### src/rtl/gmii_tx_arb_pkg.sv
// Shared definitions for the two-requester GMII transmit arbiter.
// Holds the arbiter state encoding, the default timing/length parameters,
// the counter widths and the byte/enable/error beat carried through the mux.
package gmii_tx_arb_pkg;

    localparam int unsigned IFG_LEN_DEF  = 12;
    localparam int unsigned START_TO_DEF = 16;
    localparam int unsigned MAX_LEN_DEF  = 1536;

    localparam int unsigned DATA_W = 8;
    localparam int unsigned CNT_W  = 8;
    localparam int unsigned BYTE_W = 12;

    typedef enum logic [1:0] {
        ST_IDLE  = 2'd0,
        ST_GRANT = 2'd1,
        ST_XMIT  = 2'd2,
        ST_IFG   = 2'd3
    } arb_state_t;

    typedef struct packed {
        logic [DATA_W-1:0] txd;
        logic              en;
        logic              er;
    } gmii_beat_t;

endpackage

### src/rtl/gmii_tx_mux.sv
// Registered 2:1 GMII byte/enable/error mux.
// Ports:
//   clk, rst_n         clock, asynchronous active-low reset
//   pass               forward the selected requester this cycle
//   sel_b              0 selects requester A, 1 selects requester B
//   force_er           OR-ed into the forwarded TX_ER
//   txd_*/en_*/er_*    requester byte, enable and error
//   sel_en_c           combinational enable of the selected requester
//   txd, tx_en, tx_er  registered GMII outputs
module gmii_tx_mux
    import gmii_tx_arb_pkg::*;
(
    input  logic              clk,
    input  logic              rst_n,
    input  logic              pass,
    input  logic              sel_b,
    input  logic              force_er,
    input  logic [DATA_W-1:0] txd_a,
    input  logic [DATA_W-1:0] txd_b,
    input  logic              en_a,
    input  logic              en_b,
    input  logic              er_a,
    input  logic              er_b,
    output logic              sel_en_c,
    output logic [DATA_W-1:0] txd,
    output logic              tx_en,
    output logic              tx_er
);

    gmii_beat_t beat_c;
    gmii_beat_t beat_q;

    assign sel_en_c = sel_b ? en_b : en_a;

    // Only an enabled byte of the selected requester is forwarded; all else is zero.
    always_comb begin
        beat_c = '0;
        if (pass && sel_en_c) begin
            beat_c.en  = 1'b1;
            beat_c.txd = sel_b ? txd_b : txd_a;
            beat_c.er  = (sel_b ? er_b : er_a) | force_er;
        end
    end

    always_ff @(posedge clk or negedge rst_n) begin
        if (!rst_n) begin
            beat_q <= '0;
        end else begin
            beat_q <= beat_c;
        end
    end

    assign txd   = beat_q.txd;
    assign tx_en = beat_q.en;
    assign tx_er = beat_q.er;

endmodule

### src/rtl/gmii_tx_arb.sv
// Round-robin arbiter sharing one GMII transmit port between requesters A and B.
// Ports:
//   GMII_TX_CLK, GMII_RSTn          clock, asynchronous active-low reset
//   REQ_A/B, GNT_A/B                frame request, registered one-hot grant
//   TXD_*, TX_EN_*, TX_ER_*         requester GMII streams
//   GMII_TXD/TX_EN/TX_ER            muxed stream, one cycle behind the granted input
//   ERR_LONG, ERR_TO                one-cycle pulses: over-length frame, start timeout
module gmii_tx_arb
    import gmii_tx_arb_pkg::*;
#(
    parameter int unsigned IFG_LEN  = IFG_LEN_DEF,
    parameter int unsigned START_TO = START_TO_DEF,
    parameter int unsigned MAX_LEN  = MAX_LEN_DEF
) (
    input  logic       GMII_TX_CLK,
    input  logic       GMII_RSTn,
    input  logic       REQ_A,
    input  logic       REQ_B,
    output logic       GNT_A,
    output logic       GNT_B,
    input  logic [7:0] TXD_A,
    input  logic [7:0] TXD_B,
    input  logic       TX_EN_A,
    input  logic       TX_EN_B,
    input  logic       TX_ER_A,
    input  logic       TX_ER_B,
    output logic [7:0] GMII_TXD,
    output logic       GMII_TX_EN,
    output logic       GMII_TX_ER,
    output logic       ERR_LONG,
    output logic       ERR_TO
);

    localparam int unsigned CMP_W = BYTE_W + 1;
    localparam logic [CNT_W-1:0] IFG_LAST = CNT_W'(IFG_LEN - 1);
    localparam logic [CNT_W-1:0] TO_LAST  = CNT_W'(START_TO - 1);
    localparam logic [CMP_W-1:0] LEN_LIM  = CMP_W'(MAX_LEN);

    arb_state_t        state_q, state_d;
    logic              gnt_a_q, gnt_a_d;
    logic              gnt_b_q, gnt_b_d;
    logic              last_b_q, last_b_d;
    logic [CNT_W-1:0]  cnt_q, cnt_d;
    logic [BYTE_W-1:0] byte_cnt_q, byte_cnt_d;
    logic              long_q, long_d;
    logic              err_long_q, err_long_d;
    logic              err_to_q, err_to_d;

    logic              pass_c;
    logic              sel_en_c;
    logic              en_c;
    logic              pick_b_c;
    logic [BYTE_W-1:0] byte_num_c;
    logic              force_er_c;

    assign pass_c   = (state_q == ST_GRANT) || (state_q == ST_XMIT);
    assign en_c     = pass_c && sel_en_c;
    // B wins when alone, or on a tie when A was served last.
    assign pick_b_c = REQ_B && (!REQ_A || !last_b_q);

    // Ordinal of the byte being accepted this cycle; saturates at the counter limit.
    assign byte_num_c = (state_q == ST_GRANT) ? BYTE_W'(1) :
                        (&byte_cnt_q)         ? byte_cnt_q :
                                                byte_cnt_q + BYTE_W'(1);

    // Once a frame goes over length, every later byte of it keeps TX_ER forced.
    assign force_er_c = en_c && (long_q || ({1'b0, byte_num_c} > LEN_LIM));

    // Next-state and next-output logic.
    always_comb begin
        state_d    = state_q;
        gnt_a_d    = gnt_a_q;
        gnt_b_d    = gnt_b_q;
        last_b_d   = last_b_q;
        cnt_d      = cnt_q;
        byte_cnt_d = byte_cnt_q;
        long_d     = long_q;
        err_long_d = 1'b0;
        err_to_d   = 1'b0;

        case (state_q)
            ST_IDLE: begin
                cnt_d      = '0;
                byte_cnt_d = '0;
                long_d     = 1'b0;
                if (REQ_A || REQ_B) begin
                    gnt_a_d = !pick_b_c;
                    gnt_b_d = pick_b_c;
                    state_d = ST_GRANT;
                end
            end
            ST_GRANT: begin
                if (en_c) begin
                    byte_cnt_d = byte_num_c;
                    long_d     = force_er_c;
                    err_long_d = force_er_c;
                    cnt_d      = '0;
                    state_d    = ST_XMIT;
                end else if (cnt_q == TO_LAST) begin
                    gnt_a_d  = 1'b0;
                    gnt_b_d  = 1'b0;
                    last_b_d = gnt_b_q;
                    err_to_d = 1'b1;
                    cnt_d    = '0;
                    state_d  = ST_IFG;
                end else begin
                    cnt_d = cnt_q + CNT_W'(1);
                end
            end
            ST_XMIT: begin
                if (en_c) begin
                    byte_cnt_d = byte_num_c;
                    long_d     = long_q | force_er_c;
                    err_long_d = force_er_c && !long_q;
                end else begin
                    gnt_a_d  = 1'b0;
                    gnt_b_d  = 1'b0;
                    last_b_d = gnt_b_q;
                    cnt_d    = '0;
                    state_d  = ST_IFG;
                end
            end
            ST_IFG: begin
                if (cnt_q == IFG_LAST) begin
                    cnt_d   = '0;
                    state_d = ST_IDLE;
                end else begin
                    cnt_d = cnt_q + CNT_W'(1);
                end
            end
            default: begin
                state_d = ST_IDLE;
            end
        endcase
    end

    // State and registered outputs; last served resets to A.
    always_ff @(posedge GMII_TX_CLK or negedge GMII_RSTn) begin
        if (!GMII_RSTn) begin
            state_q    <= ST_IDLE;
            gnt_a_q    <= 1'b0;
            gnt_b_q    <= 1'b0;
            last_b_q   <= 1'b0;
            cnt_q      <= '0;
            byte_cnt_q <= '0;
            long_q     <= 1'b0;
            err_long_q <= 1'b0;
            err_to_q   <= 1'b0;
        end else begin
            state_q    <= state_d;
            gnt_a_q    <= gnt_a_d;
            gnt_b_q    <= gnt_b_d;
            last_b_q   <= last_b_d;
            cnt_q      <= cnt_d;
            byte_cnt_q <= byte_cnt_d;
            long_q     <= long_d;
            err_long_q <= err_long_d;
            err_to_q   <= err_to_d;
        end
    end

    gmii_tx_mux u_mux (
        .clk      (GMII_TX_CLK),
        .rst_n    (GMII_RSTn),
        .pass     (pass_c),
        .sel_b    (gnt_b_q),
        .force_er (force_er_c),
        .txd_a    (TXD_A),
        .txd_b    (TXD_B),
        .en_a     (TX_EN_A),
        .en_b     (TX_EN_B),
        .er_a     (TX_ER_A),
        .er_b     (TX_ER_B),
        .sel_en_c (sel_en_c),
        .txd      (GMII_TXD),
        .tx_en    (GMII_TX_EN),
        .tx_er    (GMII_TX_ER)
    );

    assign GNT_A    = gnt_a_q;
    assign GNT_B    = gnt_b_q;
    assign ERR_LONG = err_long_q;
    assign ERR_TO   = err_to_q;

endmodule

### config.mk
export PLATFORM = asap7
export DESIGN_NAME = gmii_tx_arb
export DESIGN_NICKNAME = d
export VERILOG_FILES = /design/src/rtl/gmii_tx_arb_pkg.sv /design/src/rtl/gmii_tx_mux.sv /design/src/rtl/gmii_tx_arb.sv
export SDC_FILE = /design/constraint.sdc
export NUM_CORES = 1
export LEC_CHECK = 0
export BUFFER_PORTS_ARGS = -buffer_cell BUFx2_ASAP7_75t_R
export CORE_MARGIN = 1
export CORE_UTILIZATION = 39
export CORNER = WC
export CTS_CLUSTER_DIAMETER = 30
export DETAILED_ROUTE_END_ITERATION = 10
export HOLD_SLACK_MARGIN = 5.0
export PLACE_DENSITY = 0.61
export REMOVE_ABC_BUFFERS = 1
export SKIP_LAST_GASP = 1
export SLEW_MARGIN = 30
export SYNTH_ARGS = -nofsm -noshare
export SYNTH_HDL_FRONTEND = slang
export SYNTH_SLANG_ARGS = --single-unit
### constraint.sdc
# times in ps, capacitances in fF
create_clock -name GMII_TX_CLK -period 540 [get_ports GMII_TX_CLK]
set_input_delay 162 -clock GMII_TX_CLK [delete_from_list [all_inputs] [get_ports GMII_TX_CLK]]
set_output_delay 162 -clock GMII_TX_CLK [all_outputs]
set_load 2 [all_outputs]
---- Word-level counts from Yosys, hierarchy flattened ----
Cells that the tools add are included.
operators by class
  $add $sub $neg .......................... 2
  multiply operators ...................... 0
  div/mod/pow operators ................... 0
  magnitude comparators ................... 1
  eq/ne operators ......................... 14
  shift operators ......................... 0
  multiplexer cells ....................... 39
  bitwise logic cells ..................... 2
  reductions and logical operators ........ 23
operators with widths
  kind                     count
  $mux W8                  5
  $mux W12                 3
  $pmux W8 S4              1
  $pmux W12 S2             1
  $mux W1                  17
  $eq A8 B4 Y1 const B     2
  $add A12 B1 Y12 const B  1
  $gt A12 B11 Y1 const B   1
  $ne A2 B2 Y1 const B     6
  $reduce_and A12 Y1       1
  $mux W10                 1
  $mux W2                  5
  $pmux W1 S3              3
  $add A8 B1 Y8 const B    1
  $pmux W2 S4              1
  $reduce_and A4 Y1        2
  $reduce_and A5 Y1        1
  $eq A2 B2 Y1 const B     2
  $logic_and A1 B1 Y1      4
  $logic_not A1 Y1         4
  $logic_or A1 B1 Y1       4
  $ne A2 B1 Y1 const B     2
  $pmux W1 S2              2
  $reduce_bool A2 Y1       2
  other kinds (8)          9
word-level totals
  register bits ........................... 38
  latch bits .............................. 0
  memory bits (writable) .................. 0
  memory bits (read-only) ................. 0
  output and inout bits ................... 14
  logic and storage cells ................. 93
  memories kept ........................... 0

---- Longest topological paths before layout ----
Gate-level depths: netlist (run 1).
  depth in word-level cells ............... 9
  depth in mapped cells ................... 7

---- By module ----
From an unflattened synthesis (run 1), not the netlist that was laid out.
second synthesis, totals
  cells, all modules ...................... 256
  area, all modules ....................... 34.278 sq um
modules (own cells, without submodules)
  module       instances  cells each  area an instance (sq um)  seq. area each (sq um)
  gmii_tx_arb  1          200         26.579                    10.614
  gmii_tx_mux  1          56          7.698                     3.791

---- Worst setup path after synthesis (run 1) ----
No wires, ideal clock.
  path type ............................... reg2reg
  from .................................... reg byte_cnt_q[0]
  to ...................................... reg err_long_q (netlist: ERR_LONG)
  library setup time ...................... 10.6 ps
  arrival ................................. 430.0 ps
  data required time ...................... 529.4 ps
  path slack .............................. 99.4 ps
  stages on the path, launching flop included .. 8
  path buffers ............................ 2
  clock period less this slack ............ 440.6 ps
  path through ............................ DFFASRHQNx1 > OR5x1 > BUFx6f > OR4x1 > OA21x2 > AO21x1 > OA211x2 > BUFx6f
between the ends
  word-level cells in the longest chain between the ends .. 9
  elaborated cells between the ends (all ways) .. 11
  those cells by class .................... add/sub: 1; order compare: 1; mux: 5; reduce/logical: 4
RTL lines
  what                                                          line                                  RTL
  from (decl)                                                   gmii_tx_arb.sv:44                     logic [BYTE_W-1:0] byte_cnt_q, byte_cnt_d;
  from (signal assigned)                                        gmii_tx_arb.sv:155                    byte_cnt_q <= byte_cnt_d;
  $add A12 B1 Y12 / $reduce_and A12 Y1 (equally long branches)  gmii_tx_arb.sv:64, gmii_tx_arb.sv:63
  $mux W12 (*)                                                  gmii_tx_arb.sv:63                     (&byte_cnt_q) ? byte_cnt_q :
  $mux W12 (*)                                                  gmii_tx_arb.sv:62                     assign byte_num_c = (state_q == ST_GRANT) ? BYTE_W'(1) :
  $gt A12 B11 Y1 (*)                                            gmii_tx_arb.sv:67                     assign force_er_c = en_c && (long_q || ({1'b0, byte_num_c} > LEN_LIM));
  $logic_or A1 B1 Y1 (*)                                        gmii_tx_arb.sv:67
  $logic_and A1 B1 Y1 (*)                                       gmii_tx_arb.sv:67
  $logic_and A1 B1 Y1                                           gmii_tx_arb.sv:114                    err_long_d = force_er_c && !long_q;
  $mux W1                                                       gmii_tx_arb.sv:111                    if (en_c) begin
  $pmux W1 S2 (*)                                               gmii_tx_arb.sv:81                     case (state_q)
  via err_long_d                                                gmii_tx_arb.sv:46                     logic err_long_q, err_long_d;
  to (signal assigned)                                          gmii_tx_arb.sv:157                    err_long_q <= err_long_d;
  to (decl)                                                     gmii_tx_arb.sv:46
The timed path passes the listed nets; every way through them passes the cells marked *.
A chain may end at the register's enable or synchronous reset.

---- Final worst setup path (run 1) ----
  from .................................... reg gnt_b_q (netlist: GNT_B)
  to ...................................... reg byte_cnt_q[6]
between the ends
  word-level cells in the longest chain between the ends .. 4
RTL lines
  what                                line                RTL
  from (decl)                         gmii_tx_arb.sv:41   logic gnt_b_q, gnt_b_d;
  from (signal assigned)              gmii_tx_arb.sv:152  gnt_b_q <= gnt_b_d;
  $mux W1                             gmii_tx_mux.sv:33   assign sel_en_c = sel_b ? en_b : en_a;
  $logic_and A1 B1 Y1                 gmii_tx_arb.sv:57   assign en_c = pass_c && sel_en_c;
  $ne A2 B1 Y1 (no source line)       --
  $reduce_and A2 Y1 (no source line)  --
Every way passes these cells.

==> impl_metrics.tcl, run 1 <==
set metrics [dict create \
    hp-class "reg2reg" \
    syn_inst 244 \
    synth-async-reset-ratio 1.00 \
    initial_utilization 0.404 \
    grt_use_total 0.0627 \
    h-tree-depth 2 \
    clk_pin_slew_ps 58 \
    avgSynthCellArea_um2 0.135 \
    post-cts-setup-buffers 0 \
    drc 0 \
    cpMaxStageDelayCell "DFFASRHQNx1" \
    grt_pass1_wl_um 1010 \
    syn_to_final_growth_pct 18.5 \
    ys_seq_area_frac 0.438 \
    slew_viol_final 0 \
    worst_hold_slack_ps 84.6 \
    ctsLongestPathBuffers 2 \
    clock-sinks 38 \
    drt_first_pass_iters 3 \
    io_buffers 37 \
    arrival_ps 514 \
    final-hold-violation-count 0 \
    leakagePower_nw 366 \
    maxSlewHeadroom 0.465 \
    r2r_cells 6 \
    cts_tree "done" \
    dieArea_um2 125 \
    synth_warnings 1 \
    grt_start_max_net_pins 39 \
    coreArea_um2 81.3 \
    n_fill_cell 445 \
    final.setup.tns_ps 0 \
    critPathMaxFanout 13 \
    cts_resized 0 \
    power_frac_seq 0.308 \
    fp.dieH_um 11.2 \
    p_comb_frac 0.536 \
    dieWidth_um 11.2 \
    maxCapViolCount 0 \
    drive_gt1_frac 0.315 \
    antenna_cells 0 \
    max_freq_mhz 2130 \
    cts.hold.buffers_added 0 \
    grt_pass1_vias 2279 \
    via_per_inst 6.26 \
    ys_seq_elements 38 \
    synth_top_cell_by_area "DFFASRHQNx1" \
    slowest_delay_ps 139 \
    place.gp.congestion 0.536 \
    drt-initial-drc-count 31 \
    synth_top_cell_area_share 0.438 \
    postRouteAntennaNets 0 \
    path_cells "NAND2x1 -> OAI21x1 -> BUFx5 -> MAJx2 -> OA21x2 -> OAI22x1" \
    syn_area_um2 32.9 \
    cts_buffers 5 \
    synth_cell_types 34 \
    setup_violations 0 \
    clock-skew-final_ps 10.5 \
    crit_required_ps 584 \
    p_sw_uw 107 \
    hold_path_depth 1 \
    critical_path.startpoint_type "flop" \
    wl_per_cell_um 1.61 \
    dr_total_vias 2379 \
    rows 33 \
    rsz0062_at_grt "false" \
    critPathCaptureType "flop" \
    fin_nets 337 \
    overflow 0 \
    ios 38 \
    clockRootBuffer "BUFx2" \
    vdd_drop_max_v 0.00156 \
    critical_path_class "reg2reg" \
    worst_pin_slew_ps 171 \
    synth.top_cells.by_area "DFFASRHQNx1 44%, AO21x1 7.7%, INVx1 4.8%" \
    period_minus_slack_ps 470 \
    swShare 0.413 \
    finalCritPeriodShare 0.871 \
    yosys-top-cells-count "38 x DFFASRHQNx1, 36 x INVx1, 29 x AO21x1" \
    r2r_slack_ps 70 \
    wirelength_um 612 \
    pwr-share-clk 0.157 \
    synth_most_common_cell "DFFASRHQNx1" \
    p_int_uw 151 \
    dp_hpwl_um 475 \
    power_density_nw_per_um2 6620 \
    synth-main-ff-cell "DFFASRHQNx1" \
    outcome "finished clean" \
    insertion_delay_ps 81 \
]
==> metrics by stage <==
step,std cells,cell area (um^2),power (mW),worst slack [ps],util
after global routing,380,39.0,0.270,55.0,0.479
after detailed placement,372,38.2,0.220,40.5,0.469
after global placement,372,38.1,0.219,44.9,0.469
final,380,39.0,0.258,69.7,0.479
after floorplan,261,32.9,0.188,9.30,-
after CTS,380,39.0,0.260,70.5,0.479
==> final timing paths <==
kind / from / end
setup / recovery: GNT_B / byte_cnt_q[6]
hold / removal: byte_cnt_q[8] / byte_cnt_q[8]
setup reg to reg: GNT_B / byte_cnt_q[6]
hold reg to reg: byte_cnt_q[8] / byte_cnt_q[8]
max in group asynchronous: GMII_RSTn / ERR_TO
min in group asynchronous: GMII_RSTn / cnt_q[2]
==> power by group through the flow <==
stage / combinational (mW) / clock [mW] / sequential [mW]
3_3_place_gp: 0.138 / 0 / 0.0810
2_1_floorplan: 0.101 / 0 / 0.0861
4_1_cts: 0.139 / 0.0411 / 0.0796
5_1_grt: 0.146 / 0.0430 / 0.0806
3_5_place_dp: 0.139 / 0 / 0.0814
6_report: 0.138 / 0.0404 / 0.0794
==> cell type report <==
type / count / area, um^2 / area share
inverters: 36 / 1.57 / 0.0404
multi-input cells: 149 / 15.3 / 0.391
repair buffers: 45 / 3.34 / 0.0857
clock buffers: 8 / 0.816 / 0.0210
flip-flops and latches: 38 / 14.4 / 0.370
tie cells: 38 / 1.66 / 0.0426
well taps: 66 / 1.92 / 0.0494
==> layer usage <==
| layer | global-route usage | vias up | routed length (um) |
|---|---|---|---|
| M3 | 0.130 | 121 | 298 |
| M4 | 0.0205 | 41 | 55 |
| M7 | 0 | - | 0 |
| M2 | 0.129 | 1286 | 216 |
| M1 | - | 931 | - |
| M6 | 0 | 0 | 0 |
| M5 | 0.0270 | 0 | 42 |
==> critical path: cells and delay by family, from the launching register on <==
kind / cells / cell delay, ps
flops: 1 / 139
compound gates: 3 / 116
buf+inv: 1 / 71
fa+ha+maj: 1 / 57
simple gates: 1 / 48
==> registers in the layout, summed over array words and instances (netlist names), 2 cells and up <==
register	flops
byte_cnt_q	12
cnt_q	8
u_mux.txd	8
state_q	2
==> cells in the final DEF, fill, tap and decap left out, types with 4 or more instances in the layout <==
| cell type | netlist | layout |
|---|---|---|
| BUFx2 | 18 | 49 |
| DFFASRHQNx1 | 38 | 38 |
| TIEHIx1 | 1 | 38 |
| INVx1 | 36 | 36 |
| AO21x1 | 29 | 29 |
| AND2x2 | 16 | 16 |
| AND3x1 | 12 | 12 |
| OAI21x1 | 11 | 11 |
| OA21x2 | 11 | 11 |
| NAND2x1 | 8 | 8 |
| OR3x1 | 8 | 8 |
| AND4x1 | 7 | 7 |
| AO32x1 | 7 | 7 |
| OA211x2 | 6 | 6 |
| NOR2x1 | 5 | 5 |
| OR2x2 | 5 | 5 |
| AOI21x1 | 4 | 4 |
==> kinds of logic after synthesis <==
group                    count (synthesis)  share of synthesized area
flip-flops                              38                      0.438
XOR/XNOR                                 3                     0.0146
other                                    1                    0.00133
AND/OR/NAND/NOR                         68                      0.193
adder cells (fa/ha/maj)                  2                    0.00798
AO/OA/AOI/OAI                           76                      0.248
buffers and inverters                   56                     0.0967
Note: power is estimated with default switching activity, not from simulation.
==> inputs of run 2 (changes only) <==
--- a/config.mk
+++ b/config.mk
@@ -7,12 +7,11 @@
 export LEC_CHECK = 0
 export BUFFER_PORTS_ARGS = -buffer_cell BUFx2_ASAP7_75t_R
 export CORE_MARGIN = 1
-export CORE_UTILIZATION = 39
+export CORE_UTILIZATION = 38
 export CORNER = WC
 export CTS_CLUSTER_DIAMETER = 30
 export DETAILED_ROUTE_END_ITERATION = 10
 export HOLD_SLACK_MARGIN = 5.0
-export PLACE_DENSITY = 0.61
 export REMOVE_ABC_BUFFERS = 1
 export SKIP_LAST_GASP = 1
 export SLEW_MARGIN = 30
==> run 2 against run 1 <==
  * Highest routed layer unchanged
  * Combinational power down 3%
  * Final area down 0.45%
  * Global-route usage about the same
  * Setup slack better by 0.60 ps
  * Sequential power up 4.2%
  * Total power down 2.2%
  * Cell count up 0.26%
==> impl_metrics.tcl, run 2 (synthesis results as in run 1) <==
set metrics [dict create \
    outcome "finished clean" \
    finalPower_uw 252 \
    r2r_end "byte_cnt_q[6]" \
    critical_path_class "reg2reg" \
    r2r_slack_ps 70 \
    cts_resized 0 \
    layout.cells.non_filler 381 \
    final_common_cell "BUFx2" \
    grt_pass1_wl_um 1030 \
    critical_path.startpoint_type "flop" \
    cp.buffers_inverters 1 \
    clk_pin_slew_ps 58 \
    drive_gt1_frac 0.313 \
    leakagePower_nw 361 \
    grt_pass1_vias 2325 \
    wl_m2_um 243 \
    ctsLongestPathBuffers 2 \
    drt-initial-drc-count 63 \
    crit_required_ps 587 \
    antenna_cells 0 \
    cts_buffers 5 \
    seq_area_um2 14.4 \
    dieArea_um2 128 \
    crit_start "GNT_B" \
    r2r_cells 6 \
    final_area_um2 38.8 \
    initial_utilization 0.388 \
    multi_input_area_um2 15.3 \
    cts.hold.buffers_added 0 \
    final-hold-violation-count 0 \
    hp-class "reg2reg" \
    fp.dieH_um 11.3 \
    cts_tree "done" \
    hold_path_depth 1 \
    fin_nets 336 \
    mostFrequentLayoutCells "47 x BUFx2, 38 x DFFASRHQNx1, 38 x TIEHIx1, 36 x INVx1, 29 x AO21x1" \
    wl_m3_um 313 \
    worst_pin_slew_ps 191 \
    dp.cells 373 \
    crit_family "flip-flops" \
    overflow 0 \
    vdd_drop_max_v 0.00158 \
    regMostFlops "byte_cnt_q" \
    max_freq_mhz 2130 \
    postPlaceCellArea_um2 38.1 \
    grt_use_total 0.0623 \
    arrival_ps 517 \
    maxCapViolCount 0 \
    cpMaxStageDelayCell "DFFASRHQNx1" \
    top_layer_used "M5" \
    place.gp.congestion 0.541 \
    wirelength_um 621 \
    path_cells "NAND2x1 -> OAI21x1 -> BUFx3 -> MAJx2 -> OA21x2 -> OAI22x1" \
    drt_first_pass_iters 2 \
    setup_ws_ps 70.2 \
    slowest_delay_ps 145 \
    critPathMaxFanout 12 \
    coreArea_um2 84.8 \
    n_fill_cell 464 \
    rows 34 \
    critPathCaptureType "flop" \
    drc 0 \
    routed-wl-m4_um 33 \
    slew_viol_final 0 \
    rsz0062_at_grt "false" \
    clock-sinks 38 \
    clock-skew-final_ps 8.87 \
    largest_register_ffs 12 \
    crit_cells 6 \
    utilization 0.458 \
    clockRootBuffer "BUFx2" \
    crit_path_end "byte_cnt_q[6]" \
    pre_cts_slack_ps 43.6 \
    io_buffers 37 \
    r2r-start "GNT_B" \
    insertion_delay_ps 80 \
    wl_per_cell_um 1.63 \
    post-cts-setup-buffers 0 \
    postRouteAntennaNets 0 \
    dp_hpwl_um 468 \
    dr_total_vias 2413 \
    ios 38 \
    period_minus_slack_ps 470 \
    syn_to_final_growth_pct 18.0 \
    final.setup.tns_ps 0 \
    setup_violations 0 \
    grt_start_max_net_pins 39 \
    h-tree-depth 2 \
    power_density_nw_per_um2 6500 \
    via_per_inst 6.33 \
    finalCritPeriodShare 0.870 \
    maxSlewHeadroom 0.405 \
    dieWidth_um 11.3 \
    worst_hold_slack_ps 84.2 \
]
## run 2: changes by cell type in the layout (fill, tap and decap cells not counted)
cell / change
BUFx10: -1
BUFx2: -2
BUFx3: +1
BUFx5: -1
INVx3: +2
## run 2: worst min path at each step
stage	slack (ps)	end	start
4_1_cts	84	byte_cnt_q[8]	byte_cnt_q[8]
3_3_place_gp	86	byte_cnt_q[8]	byte_cnt_q[8]
6_report	84	byte_cnt_q[8]	byte_cnt_q[8]
5_1_grt	86	byte_cnt_q[8]	byte_cnt_q[8]
3_5_place_dp	85	byte_cnt_q[8]	byte_cnt_q[8]
2_1_floorplan	79	byte_cnt_q[8]	byte_cnt_q[8]
## run 2: where the power goes
group	leakage, nW	switching (mW)	internal, mW
sequential	74.6	0.0143	0.0683
combinational	276	0.0714	0.0625
clock	10.1	0.0220	0.0136
## run 2: final cells by class
type / instances / share of cell area
multi-input cells: 149 / 0.393
flip-flops and latches: 38 / 0.371
repair buffers: 44 / 0.0834
well taps: 68 / 0.0511
tie cells: 38 / 0.0428
inverters: 36 / 0.0406
clock buffers: 6 / 0.0139
clock inverters: 2 / 0.00376
## run 2: per-layer routing
| metal | global-route usage | vias up |
|---|---|---|
| M4 | 0.0161 | 41 |
| M2 | 0.137 | 1334 |
| M5 | 0.0214 | 0 |
| M1 | - | 929 |
| M3 | 0.129 | 109 |
| M7 | 0 | - |
| M6 | 0 | 0 |
==> inputs of run 3 (changes only) <==
--- a/config.mk
+++ b/config.mk
@@ -5,6 +5,7 @@
 export SDC_FILE = /design/constraint.sdc
 export NUM_CORES = 1
 export LEC_CHECK = 0
+export ABC_AREA = 1
 export BUFFER_PORTS_ARGS = -buffer_cell BUFx2_ASAP7_75t_R
 export CORE_MARGIN = 1
 export CORE_UTILIZATION = 38
@@ -12,7 +13,6 @@
 export CTS_CLUSTER_DIAMETER = 30
 export DETAILED_ROUTE_END_ITERATION = 10
 export HOLD_SLACK_MARGIN = 5.0
-export REMOVE_ABC_BUFFERS = 1
 export SKIP_LAST_GASP = 1
 export SLEW_MARGIN = 30
 export SYNTH_ARGS = -nofsm -noshare
==> run 3 against run 2 <==
  * Total power is 9.1% lower
  * Utilization grew 0.80 points
  * Area after synthesis grew 2.4%
  * Clock power up 11%
  * First-iteration DRC count fell by 13%
  * Largest cell class unchanged
  * Clock-buffer cell count increased by 1
  * Sequential cell count did not move
  * Clock skew down 0.50 ps
  * Synthesized cell count is 2.5% higher
==> impl_metrics.tcl, run 3 <==
set metrics [dict create \
    outcome "finished clean" \
    regMostFlops "byte_cnt_q" \
    via_per_inst 5.71 \
    ys_seq_elements 38 \
    slew_viol_final 0 \
    n_fill_cell 470 \
    io_buffers 37 \
    synth.top_cells.by_area "DFFASRHQNx1 43%, AND2x2 6.5%, INVx1 5.3%" \
    vdd_drop_max_v 0.00157 \
    grt_pass1_wl_um 987 \
    ctsLongestPathBuffers 2 \
    rsz0062_at_grt "false" \
    mostFrequentLayoutCells "44 x BUFx2, 41 x INVx1, 38 x DFFASRHQNx1, 38 x TIEHIx1, 25 x AND2x2" \
    synth_warnings 1 \
    crit_required_ps 588 \
    fin_nets 345 \
    overflow 0 \
    post-cts-setup-buffers 0 \
    final.setup.tns_ps 0 \
    wirelength_um 574 \
    cts_tree "done" \
    synthXorXnorAreaFrac 0.0238 \
    antenna_cells 0 \
    seq_area_um2 14.4 \
    top_layer_used "M5" \
    syn_area_um2 33.7 \
    insertion_delay_ps 78 \
    cts_buffers 5 \
    synth_top_cell_area_share 0.428 \
    drive_gt1_frac 0.302 \
    drt-initial-drc-count 55 \
    wl_m3_um 275 \
    clock-skew-final_ps 8.37 \
    multi_input_area_um2 16.1 \
    final-hold-violation-count 0 \
    avgSynthCellArea_um2 0.135 \
    power_density_nw_per_um2 5740 \
    synth_comb_area_leader "simple AND/OR/NAND/NOR gates" \
    synth-simple-area-share 0.266 \
    critical_path_class "reg2reg" \
    synth-main-ff-cell "DFFASRHQNx1" \
    dr_total_vias 2223 \
    drt_first_pass_iters 3 \
    ios 38 \
    grt_start_max_net_pins 39 \
    syn_inst 250 \
    synth_cell_types 34 \
    grt_pass1_vias 2212 \
    syn_to_final_growth_pct 18.7 \
    largest_register_ffs 12 \
    wl_per_cell_um 1.48 \
    worst_pin_slew_ps 174 \
    coreArea_um2 85.8 \
    cts.hold.buffers_added 0 \
    initial_utilization 0.392 \
    arrival_ps 536 \
    hp-class "reg2reg" \
    leakagePower_nw 388 \
    setup_violations 0 \
    grt_use_total 0.0571 \
    place.gp.congestion 0.522 \
    postRouteAntennaNets 0 \
    drc 0 \
    critical_path.startpoint_type "flop" \
    clock-sinks 38 \
    synth_most_common_cell "INVx1" \
    final_common_cell "BUFx2" \
    dp_hpwl_um 459 \
    cts_resized 0 \
    dieArea_um2 130 \
    synth_compound_area_frac 0.188 \
    synth_top_cell_by_area "DFFASRHQNx1" \
    synth_fa_ha_area_frac 0 \
    critPathMaxFanout 11 \
    yosys-top-cells-count "41 x INVx1, 38 x DFFASRHQNx1, 25 x AND2x2" \
    clockRootBuffer "BUFx2" \
    maxSlewHeadroom 0.457 \
    clk_pin_slew_ps 51 \
    h-tree-depth 2 \
    ys_seq_area_frac 0.428 \
    period_minus_slack_ps 488 \
    utilization 0.466 \
    dieWidth_um 11.4 \
    r2r_slack_ps 52 \
    maxCapViolCount 0 \
    rows 34 \
    finalCritPeriodShare 0.903 \
    max_freq_mhz 2050 \
    synth-async-reset-ratio 1.00 \
    critPathCaptureType "flop" \
    wl_m2_um 219 \
    fp.dieH_um 11.4 \
    routed-wl-m4_um 38 \
]
[run 3: power by group]
part           leakage (nW)  total, mW  switching (mW)  internal [mW]
Combinational           301      0.117          0.0682         0.0485
Clock                  13.2     0.0396          0.0200         0.0195
Sequential             73.7     0.0728         0.00889         0.0639
[run 3: final cells by class]
class	instances	share of cell area
multi-input cells	153	0.403
clock buffers	7	0.0194
repair buffers	40	0.0734
tie cells	38	0.0416
flip-flops and latches	38	0.361
well taps	68	0.0497
inverters	45	0.0522
[run 3: worst max-delay path, cell delays in order, from the launching register on]
cell and delay, ps:
DFFASRHQNx1 128, INVx2 28, NOR2x1 64, AND2x4 63, INVx5 21, AND3x1 51
AND3x1 44, XOR2x2 43, NOR2x1 15
[run 3: layer usage]
metal | track usage | vias up
M3 | 0.112 | 95
M7 | 0 | -
M4 | 0.0168 | 42
M1 | - | 898
M2 | 0.124 | 1188
M5 | 0.0286 | 0
M6 | 0 | 0
[run 3: path summary, 6_finish.rpt]
kind / start / endpoint / cells after the start
worst max-delay path: state_q[0] / cnt_q[6] / 8
min in group asynchronous: GMII_RSTn / u_mux.txd[0] / 1
worst min register to register: cnt_q[7] / cnt_q[7] / 1
worst min-delay path: cnt_q[7] / cnt_q[7] / 1
worst max register to register: state_q[0] / cnt_q[6] / 8
max in group asynchronous: GMII_RSTn / byte_cnt_q[2] / 1
[run 3: cells by family after synthesis]
| family | Yosys count |
|---|---|
| xor gates and xnor gates | 5 |
| other | 1 |
| DFF | 38 |
| and+or+nand+nor | 90 |
| buffers and inverters | 58 |
| AOI/OAI and AO/OA | 58 |
[run 3: stage by stage]
step	power, mW	cells	hold WS, ps	setup WS (ps)	instance area [um^2]
after floorplan	0.175	287	86.8	92.2	35.3
after global placement	0.191	382	93.0	52.3	39.1
after detailed placement	0.192	382	92.5	48.5	39.2
after CTS	0.232	389	92.0	53.3	39.9
after global routing	0.240	389	93.9	31.3	39.9
final	0.229	389	92.3	52.4	39.9
